[config.mk]
export PLATFORM = ihp-sg13g2
export DESIGN_NAME = pipeline_hazard_ctrl_flat
export DESIGN_NICKNAME = d
export VERILOG_FILES = /design/src/rtl/pipeline_hazard_ctrl_pkg.sv /design/src/rtl/pipeline_hazard_ctrl_if.sv /design/src/rtl/pipeline_hazard_ctrl_sat_counter.sv /design/src/rtl/pipeline_hazard_ctrl.sv /design/src/flat_wrapper.sv
export SDC_FILE = /design/constraint.sdc
export NUM_CORES = 1
export LEC_CHECK = 0
export BUFFER_PORTS_ARGS = -buffer_cell sg13g2_buf_2
export CORE_ASPECT_RATIO = 0.7
export CORE_MARGIN = 20
export CORE_UTILIZATION = 49
export CTS_CLUSTER_SIZE = 7
export DETAILED_ROUTE_END_ITERATION = 10
export PLACE_DENSITY = 0.86
export SETUP_SLACK_MARGIN = 0.3
export SLEW_MARGIN = 25
export SYNTH_ARGS = -nofsm -noshare
export SYNTH_HDL_FRONTEND = slang
export SYNTH_SLANG_ARGS = --single-unit
export TNS_END_PERCENT = 100
[constraint.sdc]
create_clock -name clk -period 1.1 [get_ports clk]
set_input_delay 0.055 -clock clk [delete_from_list [all_inputs] [get_ports clk]]
set_output_delay 0.055 -clock clk [all_outputs]
set_load 0.1 [all_outputs]
[src/rtl/pipeline_hazard_ctrl_pkg.sv]
// Shared defaults and FSM encoding for the pipeline hazard controller.
// The package name lc3b_types is kept so the rest of the LC-3b codebase can import it.
package lc3b_types;

  localparam int NUM_STAGES_DEF     = 5;
  localparam int MEM_STAGE_DEF      = 3;
  localparam int REDIRECT_STAGE_DEF = 4;
  localparam int CNT_WIDTH_DEF      = 16;

  typedef enum logic {
    RUN   = 1'b0,
    DRAIN = 1'b1
  } hz_state_e;

endpackage

[src/rtl/pipeline_hazard_ctrl_if.sv]
// Hazard-controller bundle: event inputs from the datapath, pipeline-register
// controls and performance counters back to it.
interface pipeline_hazard_ctrl_if #(
  parameter int NUM_STAGES = 5,
  parameter int CNT_WIDTH  = 16
);
  logic                  if_req;
  logic                  if_resp;
  logic                  mem_req;
  logic                  mem_resp;
  logic                  load_use;
  logic                  redirect;
  logic [NUM_STAGES-2:0] stall;
  logic [NUM_STAGES-2:0] bubble;
  logic [NUM_STAGES-2:0] valid;
  logic                  pc_load;
  logic                  mem_kill;
  logic [CNT_WIDTH-1:0]  stall_cycles;
  logic [CNT_WIDTH-1:0]  flush_count;

  modport master (
    output if_req, if_resp, mem_req, mem_resp, load_use, redirect,
    input  stall, bubble, valid, pc_load, mem_kill, stall_cycles, flush_count
  );

  modport slave (
    input  if_req, if_resp, mem_req, mem_resp, load_use, redirect,
    output stall, bubble, valid, pc_load, mem_kill, stall_cycles, flush_count
  );
endinterface

[src/rtl/pipeline_hazard_ctrl_sat_counter.sv]
// Saturating up-counter; holds at all-ones once reached.
module sat_counter #(
  parameter int WIDTH = 16
) (
  input  logic             clk,
  input  logic             reset,
  input  logic             i_inc,
  output logic [WIDTH-1:0] o_count
);

  logic [WIDTH-1:0] r_count;

  function automatic logic [WIDTH-1:0] sat_inc(input logic [WIDTH-1:0] v);
    return (v == '1) ? v : v + WIDTH'(1);
  endfunction

  always_ff @(posedge clk) begin
    if (reset) begin
      r_count <= '0;
    end else if (i_inc) begin
      r_count <= sat_inc(r_count);
    end
  end

  assign o_count = r_count;

endmodule

[src/rtl/pipeline_hazard_ctrl.sv]
// Stall/bubble/flush control for an in-order pipeline, with a DRAIN state that
// waits out a wrong-path data access before the redirect takes effect.
module pipeline_hazard_ctrl
  import lc3b_types::*;
#(
  parameter int NUM_STAGES     = NUM_STAGES_DEF,
  parameter int MEM_STAGE      = MEM_STAGE_DEF,
  parameter int REDIRECT_STAGE = REDIRECT_STAGE_DEF,
  parameter int CNT_WIDTH      = CNT_WIDTH_DEF
) (
  input  logic                   clk,
  input  logic                   reset,
  pipeline_hazard_ctrl_if.slave  bus
);

  localparam int NR = NUM_STAGES - 1;

  function automatic logic [NR-1:0] below(input int n);
    logic [NR-1:0] m;
    for (int i = 0; i < NR; i++) m[i] = (i < n);
    return m;
  endfunction

  function automatic logic [NR-1:0] at(input int n);
    logic [NR-1:0] m;
    for (int i = 0; i < NR; i++) m[i] = (i == n);
    return m;
  endfunction

  localparam logic [NR-1:0] BELOW_MEM = below(MEM_STAGE);
  localparam logic [NR-1:0] BELOW_RED = below(REDIRECT_STAGE);
  localparam logic [NR-1:0] AT_MEM    = at(MEM_STAGE);
  localparam logic [NR-1:0] AT_0      = at(0);
  localparam logic [NR-1:0] AT_1      = at(1);

  hz_state_e     r_state, w_state_nxt;
  logic [NR-1:0] r_valid, w_valid_nxt, w_shift;
  logic [NR-1:0] w_stall, w_bubble, w_flush;
  logic          w_pc_load, w_mem_kill, w_flush_inc, w_mw, w_iw;

  assign w_mw    = bus.mem_req & ~bus.mem_resp & r_valid[MEM_STAGE-1];
  assign w_iw    = bus.if_req & ~bus.if_resp;
  assign w_shift = {r_valid[NR-2:0], bus.if_resp};

  always_comb begin
    w_state_nxt = r_state;
    w_stall     = '0;
    w_bubble    = '0;
    w_flush     = '0;
    w_pc_load   = 1'b0;
    w_mem_kill  = 1'b0;
    w_flush_inc = 1'b0;
    if (reset) begin
      w_bubble    = '1;
      w_state_nxt = RUN;
    end else begin
      case (r_state)
        RUN: begin
          if (bus.redirect && !w_mw) begin
            w_bubble    = BELOW_RED;
            w_flush     = BELOW_RED;
            w_pc_load   = 1'b1;
            w_flush_inc = 1'b1;
          end else if (bus.redirect) begin
            // The data access cannot be cancelled mid-flight; flush now, load PC once it completes.
            w_flush     = BELOW_RED;
            w_stall     = BELOW_MEM;
            w_bubble    = AT_MEM;
            w_flush_inc = 1'b1;
            w_state_nxt = DRAIN;
          end else if (w_mw) begin
            w_stall  = BELOW_MEM;
            w_bubble = AT_MEM;
          end else if (bus.load_use) begin
            w_stall  = AT_0;
            w_bubble = AT_1;
          end else if (w_iw) begin
            w_bubble = AT_0;
          end else begin
            w_pc_load = bus.if_resp;
          end
        end
        DRAIN: begin
          w_mem_kill = 1'b1;
          w_stall    = BELOW_MEM;
          if (bus.mem_resp) begin
            w_pc_load   = 1'b1;
            w_bubble    = BELOW_RED;
            w_state_nxt = RUN;
          end else begin
            w_bubble = AT_MEM;
          end
        end
        default: w_state_nxt = RUN;
      endcase
    end
  end

  always_comb begin
    w_valid_nxt = '0;
    for (int i = 0; i < NR; i++) begin
      if (w_flush[i] || w_bubble[i]) begin
        w_valid_nxt[i] = 1'b0;
      end else if (w_stall[i]) begin
        w_valid_nxt[i] = r_valid[i];
      end else begin
        w_valid_nxt[i] = w_shift[i];
      end
    end
  end

  always_ff @(posedge clk) begin
    if (reset) begin
      r_state <= RUN;
      r_valid <= '0;
    end else begin
      r_state <= w_state_nxt;
      r_valid <= w_valid_nxt;
    end
  end

  sat_counter #(.WIDTH(CNT_WIDTH)) u_stall_cnt (
    .clk     (clk),
    .reset   (reset),
    .i_inc   (|w_stall),
    .o_count (bus.stall_cycles)
  );

  sat_counter #(.WIDTH(CNT_WIDTH)) u_flush_cnt (
    .clk     (clk),
    .reset   (reset),
    .i_inc   (w_flush_inc),
    .o_count (bus.flush_count)
  );

  assign bus.stall    = w_stall;
  assign bus.bubble   = w_bubble;
  assign bus.valid    = r_valid;
  assign bus.pc_load  = w_pc_load;
  assign bus.mem_kill = w_mem_kill;

endmodule

[src/flat_wrapper.sv]
// flat-port wrapper written by rule: the top's interface ports become plain ports
module pipeline_hazard_ctrl_flat import lc3b_types::*;
#(
  parameter int NUM_STAGES     = NUM_STAGES_DEF,
  parameter int MEM_STAGE      = MEM_STAGE_DEF,
  parameter int REDIRECT_STAGE = REDIRECT_STAGE_DEF,
  parameter int CNT_WIDTH      = CNT_WIDTH_DEF
)
  (clk, reset, bus_if_req, bus_if_resp, bus_mem_req, bus_mem_resp, bus_load_use, bus_redirect, bus_stall, bus_bubble, bus_valid, bus_pc_load, bus_mem_kill, bus_stall_cycles, bus_flush_count);
  pipeline_hazard_ctrl_if #(.NUM_STAGES(NUM_STAGES), .CNT_WIDTH(CNT_WIDTH)) bus_i ();
  input  logic clk;
  input  logic reset;
  input wire logic [$bits(bus_i.if_req)-1:0] bus_if_req;
  input wire logic [$bits(bus_i.if_resp)-1:0] bus_if_resp;
  input wire logic [$bits(bus_i.mem_req)-1:0] bus_mem_req;
  input wire logic [$bits(bus_i.mem_resp)-1:0] bus_mem_resp;
  input wire logic [$bits(bus_i.load_use)-1:0] bus_load_use;
  input wire logic [$bits(bus_i.redirect)-1:0] bus_redirect;
  output wire logic [$bits(bus_i.stall)-1:0] bus_stall;
  output wire logic [$bits(bus_i.bubble)-1:0] bus_bubble;
  output wire logic [$bits(bus_i.valid)-1:0] bus_valid;
  output wire logic [$bits(bus_i.pc_load)-1:0] bus_pc_load;
  output wire logic [$bits(bus_i.mem_kill)-1:0] bus_mem_kill;
  output wire logic [$bits(bus_i.stall_cycles)-1:0] bus_stall_cycles;
  output wire logic [$bits(bus_i.flush_count)-1:0] bus_flush_count;
  assign bus_i.if_req = bus_if_req;
  assign bus_i.if_resp = bus_if_resp;
  assign bus_i.mem_req = bus_mem_req;
  assign bus_i.mem_resp = bus_mem_resp;
  assign bus_i.load_use = bus_load_use;
  assign bus_i.redirect = bus_redirect;
  assign bus_stall = bus_i.stall;
  assign bus_bubble = bus_i.bubble;
  assign bus_valid = bus_i.valid;
  assign bus_pc_load = bus_i.pc_load;
  assign bus_mem_kill = bus_i.mem_kill;
  assign bus_stall_cycles = bus_i.stall_cycles;
  assign bus_flush_count = bus_i.flush_count;
  pipeline_hazard_ctrl #(.NUM_STAGES(NUM_STAGES), .MEM_STAGE(MEM_STAGE), .REDIRECT_STAGE(REDIRECT_STAGE), .CNT_WIDTH(CNT_WIDTH)) u_core (.clk(clk), .reset(reset), .bus(bus_i));
endmodule
==> run_summary.xml, run 1 <==
<?xml version="1.0" encoding="UTF-8"?>
<metrics>
  <group name="place">
    <metric name="globalplace.congestion" unit="">0.498</metric>
    <metric name="io_buffer_count" unit="">52</metric>
    <metric name="detailed_place_hpwl" unit="µm">6140</metric>
    <metric name="placement.setup.worst_slack" unit="ns">-0.0411</metric>
  </group>
  <group name="sta">
    <metric name="rsz0062_at_grt" unit="">true</metric>
    <metric name="clock_period_minus_worst_slack" unit="ns">1.25</metric>
    <metric name="number_of_setup_violations_in_the_final_report" unit="">38</metric>
    <metric name="hold_ws" unit="ns">0.0977</metric>
    <metric name="hold_violations" unit="">0</metric>
    <metric name="post-route-period-util" unit="%">113</metric>
    <metric name="maximum_clock_frequency" unit="MHz">801</metric>
    <metric name="slew_violations" unit="">0</metric>
    <metric name="clock-skew-final" unit="ns">0.0149</metric>
    <metric name="number_of_max_fanout_violations_in_the_final_report" unit="">0</metric>
    <metric name="setup_ws" unit="ns">-0.148</metric>
    <metric name="relSlewSlack" unit="%">89.9</metric>
    <metric name="tightestPinTransition" unit="ns">0.252</metric>
  </group>
  <group name="synthesis">
    <metric name="synth.yosys.warnings" unit="">1</metric>
    <metric name="post_synth.cell_area_avg" unit="µm²">16.4</metric>
    <metric name="postSynthRegisterBits" unit="">37</metric>
    <metric name="synth.distinct_cells" unit="">29</metric>
    <metric name="synth_seq_area_share" unit="%">50.4</metric>
    <metric name="synthesis.area" unit="µm²">3600</metric>
    <metric name="netlist_instances" unit="">219</metric>
  </group>
  <group name="final_layout">
    <metric name="layout.nets" unit="">408</metric>
    <metric name="synthToLayoutAreaGrowth" unit="%">69.5</metric>
    <metric name="post_route_cells_drive_above_1_share" unit="%">42.2</metric>
    <metric name="antennaDiodeCount" unit="">0</metric>
    <metric name="mostFrequentLayoutCells" unit="">53 x sg13g2_buf_1, 44 x sg13g2_buf_2, 37 x sg13g2_tiehi, 31 x sg13g2_buf_8, 31 x sg13g2_dfrbpq_2</metric>
    <metric name="layout_commonest_cell" unit="">sg13g2_buf_1</metric>
  </group>
  <group name="job">
    <metric name="drv.max_cap_violation_count" unit="">0</metric>
  </group>
  <group name="worst_setup_path">
    <metric name="cp_data_arrival_time" unit="ns">1.36</metric>
    <metric name="crit_path_end_kind" unit="">flop</metric>
    <metric name="critical_path.slowest_cell" unit="">sg13g2_dfrbpq_2</metric>
    <metric name="worstSetupPathType" unit="">reg -&gt; reg</metric>
    <metric name="required" unit="ns">1.21</metric>
    <metric name="critPathMaxFanout" unit="">6</metric>
    <metric name="worstPathCellList" unit="">buf_1 -&gt; buf_2 -&gt; nand3_1 -&gt; nor4_2 -&gt; buf_2 -&gt; nand3_1 -&gt; mux2_1</metric>
    <metric name="cp-start-kind" unit="">flop</metric>
    <metric name="crit_path_max_incr_delay" unit="ns">0.19</metric>
  </group>
  <group name="floorplanning">
    <metric name="coreArea" unit="µm²">6960</metric>
    <metric name="design.die.area" unit="µm²">15900</metric>
    <metric name="dieWidth" unit="µm">142</metric>
    <metric name="pin_count" unit="">54</metric>
    <metric name="placementRows" unit="">18</metric>
    <metric name="initial_utilization" unit="%">51.7</metric>
    <metric name="fp.dieH" unit="µm">112</metric>
    <metric name="taps" unit="">0</metric>
  </group>
  <group name="pwr">
    <metric name="worst_ir_drop_vdd" unit="mV">4.36</metric>
    <metric name="p_per_area" unit="nW/µm²">469</metric>
    <metric name="total_leakage_power" unit="nW">131</metric>
  </group>
  <group name="clock_tree">
    <metric name="cts.htree.levels" unit="">3</metric>
    <metric name="clk_latency" unit="ns">0.23</metric>
    <metric name="cts_num_sinks" unit="">37</metric>
    <metric name="tritoncts" unit="">built</metric>
    <metric name="max-clock-path-buffers" unit="">2</metric>
    <metric name="clockRootBuffer" unit="">sg13g2_buf_4</metric>
    <metric name="clk_pin_slew" unit="ns">0.05</metric>
    <metric name="cts_buffers" unit="">9</metric>
  </group>
  <group name="global_route">
    <metric name="first_global_vias" unit="">2149</metric>
    <metric name="grt_first_pass_wirelength" unit="µm">14200</metric>
    <metric name="global_route.usage.total" unit="%">8.13</metric>
    <metric name="globalRouteOverflowTotal" unit="">0</metric>
    <metric name="antenna_found_initial" unit="">0</metric>
    <metric name="pin_count_of_the_biggest_net_entering_global_routing" unit="">9</metric>
  </group>
  <group name="status">
    <metric name="status" unit="">finished, violations left</metric>
    <metric name="violations" unit="">setup timing</metric>
  </group>
  <group name="routing">
    <metric name="remaining_drc_errors" unit="">0</metric>
    <metric name="avgViaCountPerCell" unit="">6.48</metric>
    <metric name="dr.pass1.iters" unit="">5</metric>
    <metric name="postRouteWirelength" unit="µm">13000</metric>
    <metric name="postRouteAntennaNets" unit="">0</metric>
    <metric name="number_of_vias_after_detailed_routing" unit="">2611</metric>
    <metric name="drt_first_iter_violations" unit="">275</metric>
    <metric name="wl_per_cell" unit="µm">32.2</metric>
  </group>
  <group name="min_path">
    <metric name="min-delay-path-class" unit="">in -&gt; reg</metric>
  </group>
</metrics>
[power breakdown]
part	internal, mW	switching, mW
clock	0.329	0.367
combinational	0.115	0.203
sequential	1.84	0.00644
[state kept, by name (all words and copies together), names as in the netlist]
register                    flops
u_core.u_flush_cnt.o_count     16
u_core.u_stall_cnt.o_count     16
u_core.bus.valid                4
u_core.r_state                  1
[worst max-delay path, delay by kind of cell (launching register included)]
kind,cells,cell delay [ns]
mux,1,0.17
simple gates,3,0.44
flops,1,0.19
buf+inv,3,0.32
[stage by stage]
stage	area [µm²]	total power [mW]	std cells	TNS, ns	util, %
2_1_floorplan	4000	2.03	255	-5.44	-
3_3_place_gp	4680	2.07	338	0	67.2
3_5_place_dp	4680	2.08	338	-0.233	67.2
4_1_cts	5570	2.76	380	-0.236	80.1
5_1_grt	6100	2.92	403	-5.30	87.7
6_report	6100	2.86	403	-2.69	87.7
[metal layers]
| layer | routed length [µm] | vias to the layer above | GRT usage [%] |
|---|---|---|---|
| Metal1 | - | 1119 | - |
| Metal2 | 6200 | 1239 | 22.2 |
| Metal3 | 5060 | 249 | 11.5 |
| Metal4 | 1710 | 4 | 0.148 |
| Metal5 | 10 | - | 0 |
[timing repair]
item / CTS / global route
gates cloned: 0 / 0
gates resized for setup: 86 / 52
pin swaps: 36 / 24
setup endpoints to repair: 63 / 69
endpoints found under the hold margin: 1 / 0
hold buffers: 1 / 0
setup buffers: 27 / 23
[path summary, 6_finish.rpt]
kind / start / to / slack, ns / cells after the start
max: u_core.u_stall_cnt.o_count[2] / u_core.u_stall_cnt.o_count[8] / -0.15 / 7
min: bus_mem_resp / u_core.r_state / 0.1 / 3
max reg2reg: u_core.u_stall_cnt.o_count[2] / u_core.u_stall_cnt.o_count[8] / -0.15 / 7
min reg2reg: u_core.u_stall_cnt.o_count[15] / u_core.u_stall_cnt.o_count[15] / 0.33 / 2
[Yosys cell counts]
cell / count / area share (%)
sg13g2_dfrbpq_1: 37 / 50
sg13g2_nor2_1: 25 / 5.0
sg13g2_a21oi_1: 16 / 4.0
sg13g2_nand3_1: 14 / 3.5
sg13g2_nand2_1: 13 / 2.6
sg13g2_o21ai_1: 13 / 3.3
sg13g2_inv_1: 9 / 1.4
sg13g2_nand4_1: 9 / 2.7
sg13g2_buf_1: 8 / 1.6
sg13g2_nor2b_1: 8 / 2.0
sg13g2_nor3_1: 8 / 2.0
sg13g2_xor2_1: 8 / 3.2
sg13g2_and2_1: 7 / 1.8
sg13g2_and3_1: 7 / 2.5
sg13g2_and4_1: 7 / 2.8
sg13g2_mux2_1: 5 / 2.5
sg13g2_xnor2_1: 5 / 2.0
sg13g2_a21o_1: 4 / 1.4
sg13g2_or3_1: 4 / 1.4
sg13g2_nand2b_1: 2 / 0.50
sg13g2_nand3b_1: 2 / 0.71
sg13g2_a22oi_1: 1 / 0.30
sg13g2_and3_2: 1 / 0.35
sg13g2_nor4_1: 1 / 0.30
sg13g2_nor4_2: 1 / 0.61
sg13g2_or2_1: 1 / 0.25
sg13g2_or2_2: 1 / 0.30
sg13g2_tiehi: 1 / 0.20
sg13g2_tielo: 1 / 0.20
[logic make-up after synthesis]
logic type | Yosys count | synth area share (%)
simple gates | 111 | 29.5
flops | 37 | 50.4
compound gates | 34 | 9.03
buf+inv | 17 | 2.98
xor+xnor | 13 | 5.24
mux | 5 | 2.52
other cells | 2 | 0.403
[cell type report]
type | instances | area (µm²)
multi-input cells | 163 | 1820
clock inverters | 3 | 16.3
inverters | 9 | 54.4
tie cells | 38 | 276
fillers | 170 | 858
flip-flops and latches | 37 | 1870
clock buffers | 11 | 145
repair buffers | 142 | 1920
(Power assumes the default switching activity.)
==> inputs of run 2 (changes only) <==
Settings changed: GPL_TIMING_DRIVEN set to 0, HOLD_SLACK_MARGIN set to 0.12.
==> run 2 against run 1 <==
  * The run still ends with setup timing unresolved
  * Global-route usage is 0.084 points lower
  * Largest power group unchanged
  * Total power is 0.60% higher
  * Wire length is 5.8% lower
  * Clock skew is 0.0046 ns lower
  * Sequential power hardly changed
  * Core utilization is 0.78 points higher
  * Cell count is 0.99% higher
  * First-iteration DRC count is 33% lower
  * Clock power is 0.7% higher
  * Sequential share of layout area is 0.27 points lower
  * Largest cell class unchanged
  * Setup slack worse by 0.026 ns
  * Worst hold slack better by 0.068 ns
==> run_summary.xml, run 2 (synthesis gave the netlist of run 1 again) <==
<?xml version="1.0" encoding="UTF-8"?>
<metrics>
  <group name="clock_tree">
    <metric name="clockRootBuffer" unit="">sg13g2_buf_4</metric>
    <metric name="tritoncts" unit="">built</metric>
    <metric name="cts_buffers" unit="">9</metric>
    <metric name="cts_num_sinks" unit="">37</metric>
    <metric name="clk_pin_slew" unit="ns">0.05</metric>
    <metric name="max-clock-path-buffers" unit="">2</metric>
    <metric name="cts.htree.levels" unit="">3</metric>
    <metric name="clk_latency" unit="ns">0.24</metric>
  </group>
  <group name="worst_setup_path">
    <metric name="worstPathCellList" unit="">nand3b_1 -&gt; buf_2 -&gt; buf_1 -&gt; nand3_1 -&gt; nand3_1 -&gt; buf_8</metric>
    <metric name="worstSetupPathType" unit="">reg -&gt; out</metric>
    <metric name="required" unit="ns">1.04</metric>
    <metric name="worst-r2r-setup-slack" unit="ns">-0.14</metric>
    <metric name="critPathMaxFanout" unit="">5</metric>
    <metric name="cp_data_arrival_time" unit="ns">1.22</metric>
    <metric name="cp-start-kind" unit="">flop</metric>
    <metric name="crit_path_end_kind" unit="">primary output</metric>
    <metric name="critical_path.slowest_cell" unit="">sg13g2_dfrbpq_2</metric>
    <metric name="crit_path_frequent_cell" unit="">sg13g2_nand3_1</metric>
    <metric name="crit_path_max_incr_delay" unit="ns">0.21</metric>
  </group>
  <group name="floorplanning">
    <metric name="taps" unit="">0</metric>
    <metric name="coreArea" unit="µm²">6960</metric>
    <metric name="fp.dieH" unit="µm">112</metric>
    <metric name="initial_utilization" unit="%">51.7</metric>
    <metric name="pin_count" unit="">54</metric>
    <metric name="dieWidth" unit="µm">142</metric>
    <metric name="placementRows" unit="">18</metric>
    <metric name="design.die.area" unit="µm²">15900</metric>
  </group>
  <group name="sta">
    <metric name="slew_violations" unit="">0</metric>
    <metric name="maximum_clock_frequency" unit="MHz">785</metric>
    <metric name="post-route-period-util" unit="%">116</metric>
    <metric name="setup_ws" unit="ns">-0.174</metric>
    <metric name="hold_violations" unit="">0</metric>
    <metric name="tightestPinTransition" unit="ns">0.234</metric>
    <metric name="clock-skew-final" unit="ns">0.0103</metric>
    <metric name="totalNegativeSetupSlack" unit="ns">-2.68</metric>
    <metric name="number_of_max_fanout_violations_in_the_final_report" unit="">0</metric>
    <metric name="rsz0062_at_grt" unit="">true</metric>
    <metric name="number_of_setup_violations_in_the_final_report" unit="">37</metric>
    <metric name="relSlewSlack" unit="%">90.7</metric>
    <metric name="clock_period_minus_worst_slack" unit="ns">1.27</metric>
  </group>
  <group name="status">
    <metric name="status" unit="">finished, violations left</metric>
    <metric name="violations" unit="">setup timing</metric>
  </group>
  <group name="final_layout">
    <metric name="mostFrequentLayoutCells" unit="">57 x sg13g2_buf_1, 41 x sg13g2_buf_2, 37 x sg13g2_tiehi, 31 x sg13g2_dfrbpq_2, 30 x sg13g2_buf_8</metric>
    <metric name="post_route_cells_drive_above_1_share" unit="%">41.3</metric>
    <metric name="layout_commonest_cell" unit="">sg13g2_buf_1</metric>
    <metric name="area_of_the_multi_input_gates" unit="µm²">1830</metric>
    <metric name="layout.nets" unit="">411</metric>
    <metric name="regArea" unit="µm²">1870</metric>
    <metric name="n_fill_cell" unit="">179</metric>
    <metric name="antennaDiodeCount" unit="">0</metric>
    <metric name="synthToLayoutAreaGrowth" unit="%">71.0</metric>
    <metric name="end_of_flow_core_utilization" unit="%">88.4</metric>
  </group>
  <group name="routing">
    <metric name="metal2_length" unit="µm">5870</metric>
    <metric name="postRouteAntennaNets" unit="">0</metric>
    <metric name="avgViaCountPerCell" unit="">6.06</metric>
    <metric name="drt_first_iter_violations" unit="">184</metric>
    <metric name="wl_per_cell" unit="µm">30.0</metric>
    <metric name="remaining_drc_errors" unit="">0</metric>
    <metric name="top_signal_layer_used" unit="">Metal5</metric>
    <metric name="dr.pass1.iters" unit="">4</metric>
    <metric name="dr_wl_metal3" unit="µm">4720</metric>
    <metric name="metal4_wirelength" unit="µm">1630</metric>
    <metric name="number_of_vias_after_detailed_routing" unit="">2466</metric>
    <metric name="postRouteWirelength" unit="µm">12200</metric>
  </group>
  <group name="global_route">
    <metric name="globalRouteOverflowTotal" unit="">0</metric>
    <metric name="grt_first_pass_wirelength" unit="µm">14000</metric>
    <metric name="antenna_found_initial" unit="">0</metric>
    <metric name="first_global_vias" unit="">2107</metric>
    <metric name="global_route.usage.total" unit="%">8.04</metric>
    <metric name="pin_count_of_the_biggest_net_entering_global_routing" unit="">9</metric>
  </group>
  <group name="place">
    <metric name="placement.setup.worst_slack" unit="ns">-0.298</metric>
    <metric name="io_buffer_count" unit="">52</metric>
    <metric name="detailed_place_hpwl" unit="µm">5570</metric>
    <metric name="globalplace.congestion" unit="">0.494</metric>
  </group>
  <group name="pwr">
    <metric name="p_per_area" unit="nW/µm²">467</metric>
    <metric name="total_leakage_power" unit="nW">125</metric>
    <metric name="worst_ir_drop_vdd" unit="mV">4.52</metric>
  </group>
  <group name="job">
    <metric name="drv.max_cap_violation_count" unit="">0</metric>
  </group>
  <group name="min_path">
    <metric name="min-delay-path-class" unit="">in -&gt; reg</metric>
  </group>
</metrics>
==> run 2: report_power, final <==
part           switching [mW]  internal [mW]
Combinational           0.205          0.126
Clock                   0.362          0.339
Sequential            0.00599           1.84
Total                   0.573           2.30
==> run 2: stage by stage <==
| stage | instance area, µm² | instances | total power, mW | hold WS, ns |
|---|---|---|---|---|
| CTS | 5580 | 382 | 2.79 | 0.135 |
| floorplan | 4000 | 255 | 2.03 | 0.168 |
| finish | 6150 | 407 | 2.87 | 0.165 |
| global placement | 4480 | 307 | 2.07 | 0.254 |
| detailed placement | 4520 | 313 | 2.08 | 0.259 |
| global route | 6150 | 407 | 2.95 | 0.162 |
==> run 2: layout make-up <==
class                           instances  area share [%]
Buffer                                  8            1.83
Timing Repair Buffer                  137            30.0
Inverter                                9           0.914
Sequential cell                        37            30.4
Clock inverter                          3           0.265
Tie cell                               38            4.48
Clock buffer                           12            2.48
Multi-Input combinational cell        163            29.7
==> run 2: repair_timing <==
item / CTS / global route
setup endpoints to repair: 45 / 66
endpoints found under the hold margin: 4 / 0
setup buffers: 48 / 25
hold buffers: 6 / 0
resized for setup: 68 / 58
cloned: 0 / 0
pin swaps: 30 / 31
==> run 2: critical path, delay by kind of cell, from the launching register on <==
kind,cells,cell delay (ns)
DFF,1,0.21
buffers and inverters,3,0.39
and+or+nand+nor,3,0.39
==> run 2: routing by layer <==
layer	GRT usage [%]	up-vias
Metal2	21.4	1148
Metal5	0	-
Metal1	-	1128
Metal4	0	4
Metal3	11.9	186
==> run 2: path summary, 6_finish.rpt <==
kind,from,to,cells past startpoint
worst max-delay path,u_core.bus.valid[2],bus_bubble[1],6
worst min-delay path,bus_mem_resp,u_core.bus.valid[0],4
worst min register to register,u_core.u_stall_cnt.o_count[4],u_core.u_stall_cnt.o_count[4],1
worst max register to register,u_core.u_flush_cnt.o_count[0],u_core.u_flush_cnt.o_count[14],5
==> inputs of run 3 (changes only) <==
Settings changed: CORE_MARGIN 20 to not set.
==> run 3 against run 2 <==
  * The run still ends with setup timing unresolved
  * Critical path depth grew 3
  * Total power increased by 0.93%
  * Sequential power about the same
  * Via count grew 5.9%
  * Maximum frequency down 1.2%
  * Non-clock buffer count grew 5
  * Clock power increased by 3%
  * Combinational power is 2% higher
  * Die area decreased by 7.8%
  * Count of clock-buffer cells in the layout unchanged
  * Core utilization about the same
  * Register-to-register slack got worse by 0.05 ns
  * Critical path type is now reg -> reg
  * Largest cell class unchanged
  * Highest routed layer unchanged
==> run_summary.xml, run 3 (synthesis gave the netlist of run 1 again) <==
<?xml version="1.0" encoding="UTF-8"?>
<metrics>
  <group name="worst_setup_path">
    <metric name="required" unit="ns">1.20</metric>
    <metric name="kind_of_cell_adding_the_most_delay_to_the_critical_path" unit="">buffers and inverters</metric>
    <metric name="cp_num_buf_inv" unit="">5</metric>
    <metric name="cp-start-kind" unit="">flop</metric>
    <metric name="cp_data_arrival_time" unit="ns">1.39</metric>
    <metric name="critPathMaxFanout" unit="">4</metric>
    <metric name="crit_path_end_kind" unit="">flop</metric>
    <metric name="critical_path.slowest_cell" unit="">sg13g2_dfrbpq_2</metric>
    <metric name="cp_num_cells" unit="">9</metric>
    <metric name="worstPathCellList" unit="">nand3b_1 -&gt; buf_2 -&gt; a21oi_2 -&gt; buf_1 -&gt; buf_1 -&gt; buf_1 -&gt; buf_1 -&gt; a22oi_1 -&gt; nor2b_1</metric>
    <metric name="ff2ff_path_depth" unit="">9</metric>
    <metric name="worstSetupPathType" unit="">reg -&gt; reg</metric>
    <metric name="crit_path_max_incr_delay" unit="ns">0.21</metric>
    <metric name="crit_path_frequent_cell" unit="">sg13g2_buf_1</metric>
  </group>
  <group name="floorplanning">
    <metric name="coreArea" unit="µm²">6920</metric>
    <metric name="fp.dieH" unit="µm">107</metric>
    <metric name="placementRows" unit="">18</metric>
    <metric name="taps" unit="">0</metric>
    <metric name="pin_count" unit="">54</metric>
    <metric name="initial_utilization" unit="%">52.0</metric>
    <metric name="dieWidth" unit="µm">137</metric>
    <metric name="design.die.area" unit="µm²">14700</metric>
  </group>
  <group name="final_layout">
    <metric name="n_fill_cell" unit="">169</metric>
    <metric name="mostFrequentLayoutCells" unit="">58 x sg13g2_buf_1, 47 x sg13g2_buf_2, 37 x sg13g2_tiehi, 31 x sg13g2_dfrbpq_2, 26 x sg13g2_buf_8</metric>
    <metric name="layout_commonest_cell" unit="">sg13g2_buf_1</metric>
    <metric name="antennaDiodeCount" unit="">0</metric>
    <metric name="finalInstanceArea" unit="µm²">6120</metric>
    <metric name="synthToLayoutAreaGrowth" unit="%">70.2</metric>
    <metric name="layout.nets" unit="">416</metric>
    <metric name="post_route_cells_drive_above_1_share" unit="%">40.3</metric>
    <metric name="final_cell_count_no_fill" unit="">412</metric>
  </group>
  <group name="global_route">
    <metric name="first_global_vias" unit="">2206</metric>
    <metric name="globalRouteOverflowTotal" unit="">0</metric>
    <metric name="grt_first_pass_wirelength" unit="µm">15000</metric>
    <metric name="global_route.usage.total" unit="%">9.34</metric>
    <metric name="antenna_found_initial" unit="">0</metric>
    <metric name="pin_count_of_the_biggest_net_entering_global_routing" unit="">9</metric>
  </group>
  <group name="place">
    <metric name="globalplace.congestion" unit="">0.496</metric>
    <metric name="numPlacedInstances" unit="">313</metric>
    <metric name="io_buffer_count" unit="">52</metric>
    <metric name="detailed_place_hpwl" unit="µm">5660</metric>
    <metric name="placement_cell_area" unit="µm²">4520</metric>
  </group>
  <group name="sta">
    <metric name="clock-skew-final" unit="ns">0.0190</metric>
    <metric name="number_of_max_fanout_violations_in_the_final_report" unit="">0</metric>
    <metric name="maximum_clock_frequency" unit="MHz">776</metric>
    <metric name="setup_ws" unit="ns">-0.189</metric>
    <metric name="hold_violations" unit="">0</metric>
    <metric name="slew_violations" unit="">0</metric>
    <metric name="rsz0062_at_grt" unit="">true</metric>
    <metric name="number_of_setup_violations_in_the_final_report" unit="">39</metric>
    <metric name="tightestPinTransition" unit="ns">0.232</metric>
    <metric name="clock_period_minus_worst_slack" unit="ns">1.29</metric>
    <metric name="post-route-period-util" unit="%">117</metric>
    <metric name="relSlewSlack" unit="%">90.7</metric>
  </group>
  <group name="clock_tree">
    <metric name="clk_latency" unit="ns">0.24</metric>
    <metric name="cts_num_sinks" unit="">37</metric>
    <metric name="cts.htree.levels" unit="">3</metric>
    <metric name="clk_pin_slew" unit="ns">0.05</metric>
    <metric name="max-clock-path-buffers" unit="">2</metric>
    <metric name="clockRootBuffer" unit="">sg13g2_buf_4</metric>
    <metric name="tritoncts" unit="">built</metric>
    <metric name="cts_buffers" unit="">9</metric>
  </group>
  <group name="routing">
    <metric name="dr.pass1.iters" unit="">4</metric>
    <metric name="number_of_vias_after_detailed_routing" unit="">2611</metric>
    <metric name="wl_per_cell" unit="µm">31.3</metric>
    <metric name="postRouteAntennaNets" unit="">0</metric>
    <metric name="postRouteWirelength" unit="µm">12900</metric>
    <metric name="remaining_drc_errors" unit="">0</metric>
    <metric name="avgViaCountPerCell" unit="">6.34</metric>
    <metric name="drt_first_iter_violations" unit="">300</metric>
  </group>
  <group name="pwr">
    <metric name="worst_ir_drop_vdd" unit="mV">4.64</metric>
    <metric name="p_per_area" unit="nW/µm²">474</metric>
    <metric name="total_leakage_power" unit="nW">127</metric>
  </group>
  <group name="status">
    <metric name="status" unit="">finished, violations left</metric>
    <metric name="violations" unit="">setup timing</metric>
  </group>
  <group name="min_path">
    <metric name="holdPathStages" unit="">4</metric>
    <metric name="min-delay-path-class" unit="">in -&gt; reg</metric>
  </group>
  <group name="job">
    <metric name="drv.max_cap_violation_count" unit="">0</metric>
  </group>
</metrics>
## run 3: changes by cell type in the layout (fill, tap and decap cells not counted), sizes merged
cell and delta:
buf +5
## run 3: tightest hold or removal path: cells and delay by family
family	cells	cell delay, ns
AO/OA/AOI/OAI	1	0.07
buffers and inverters	1	0.08
AND/OR/NAND/NOR	2	0.19
## run 3: power breakdown
group	switching [mW]	internal, mW
clock	0.381	0.340
sequential	0.00715	1.84
combinational	0.207	0.130
total	0.596	2.31
## run 3: timing repair
action / 4_1_cts / 5_1_grt
hold buffers: 6 / 0
gates cloned: 0 / 0
resized for setup: 66 / 51
pin swaps: 33 / 35
hold endpoints to repair: 4 / 0
setup endpoints to repair: 45 / 58
setup buffers: 41 / 37
## run 3: layout make-up
cell class / instances / area [µm²] / share of cell area, %
plain buffers: 8 / 112 / 1.84
flip-flops and latches: 37 / 1870 / 30.5
clock inverters: 3 / 16.3 / 0.267
repair buffers: 142 / 1840 / 30.1
multi-input cells: 163 / 1800 / 29.4
inverters: 9 / 54.4 / 0.889
tie cells: 38 / 276 / 4.50
clock buffers: 12 / 152 / 2.49
## run 3: stage by stage
step	hold slack (ns)	power, mW	TNS, ns	util [%]	worst slack, ns
floorplan	0.168	2.03	-5.44	-	-0.447
global placement	0.253	2.07	-1.95	64.6	-0.276
detailed placement	0.264	2.08	-4.05	65.3	-0.326
CTS	0.132	2.80	-0.280	79.2	-0.0440
global route	0.197	2.95	-6.26	88.4	-0.259
finish	0.192	2.90	-3.92	88.4	-0.189
## run 3: final timing paths
path                                   from                              to  slack, ns
min                            bus_mem_resp             u_core.bus.valid[2]       0.19
max reg2reg             u_core.bus.valid[2]             u_core.bus.valid[1]      -0.19
min reg2reg  u_core.u_flush_cnt.o_count[14]  u_core.u_flush_cnt.o_count[14]       0.32
max                     u_core.bus.valid[2]             u_core.bus.valid[1]      -0.19
## run 3: metal layers
layer | up-vias | global-route usage (%) | wire, µm | part of all wire [%]
Metal5 | - | 0 | 121 | 0.94
Metal4 | 10 | 1.71 | 1520 | 12
Metal3 | 222 | 12.8 | 5100 | 40
Metal2 | 1241 | 25.1 | 6130 | 48
Metal1 | 1138 | - | - | -
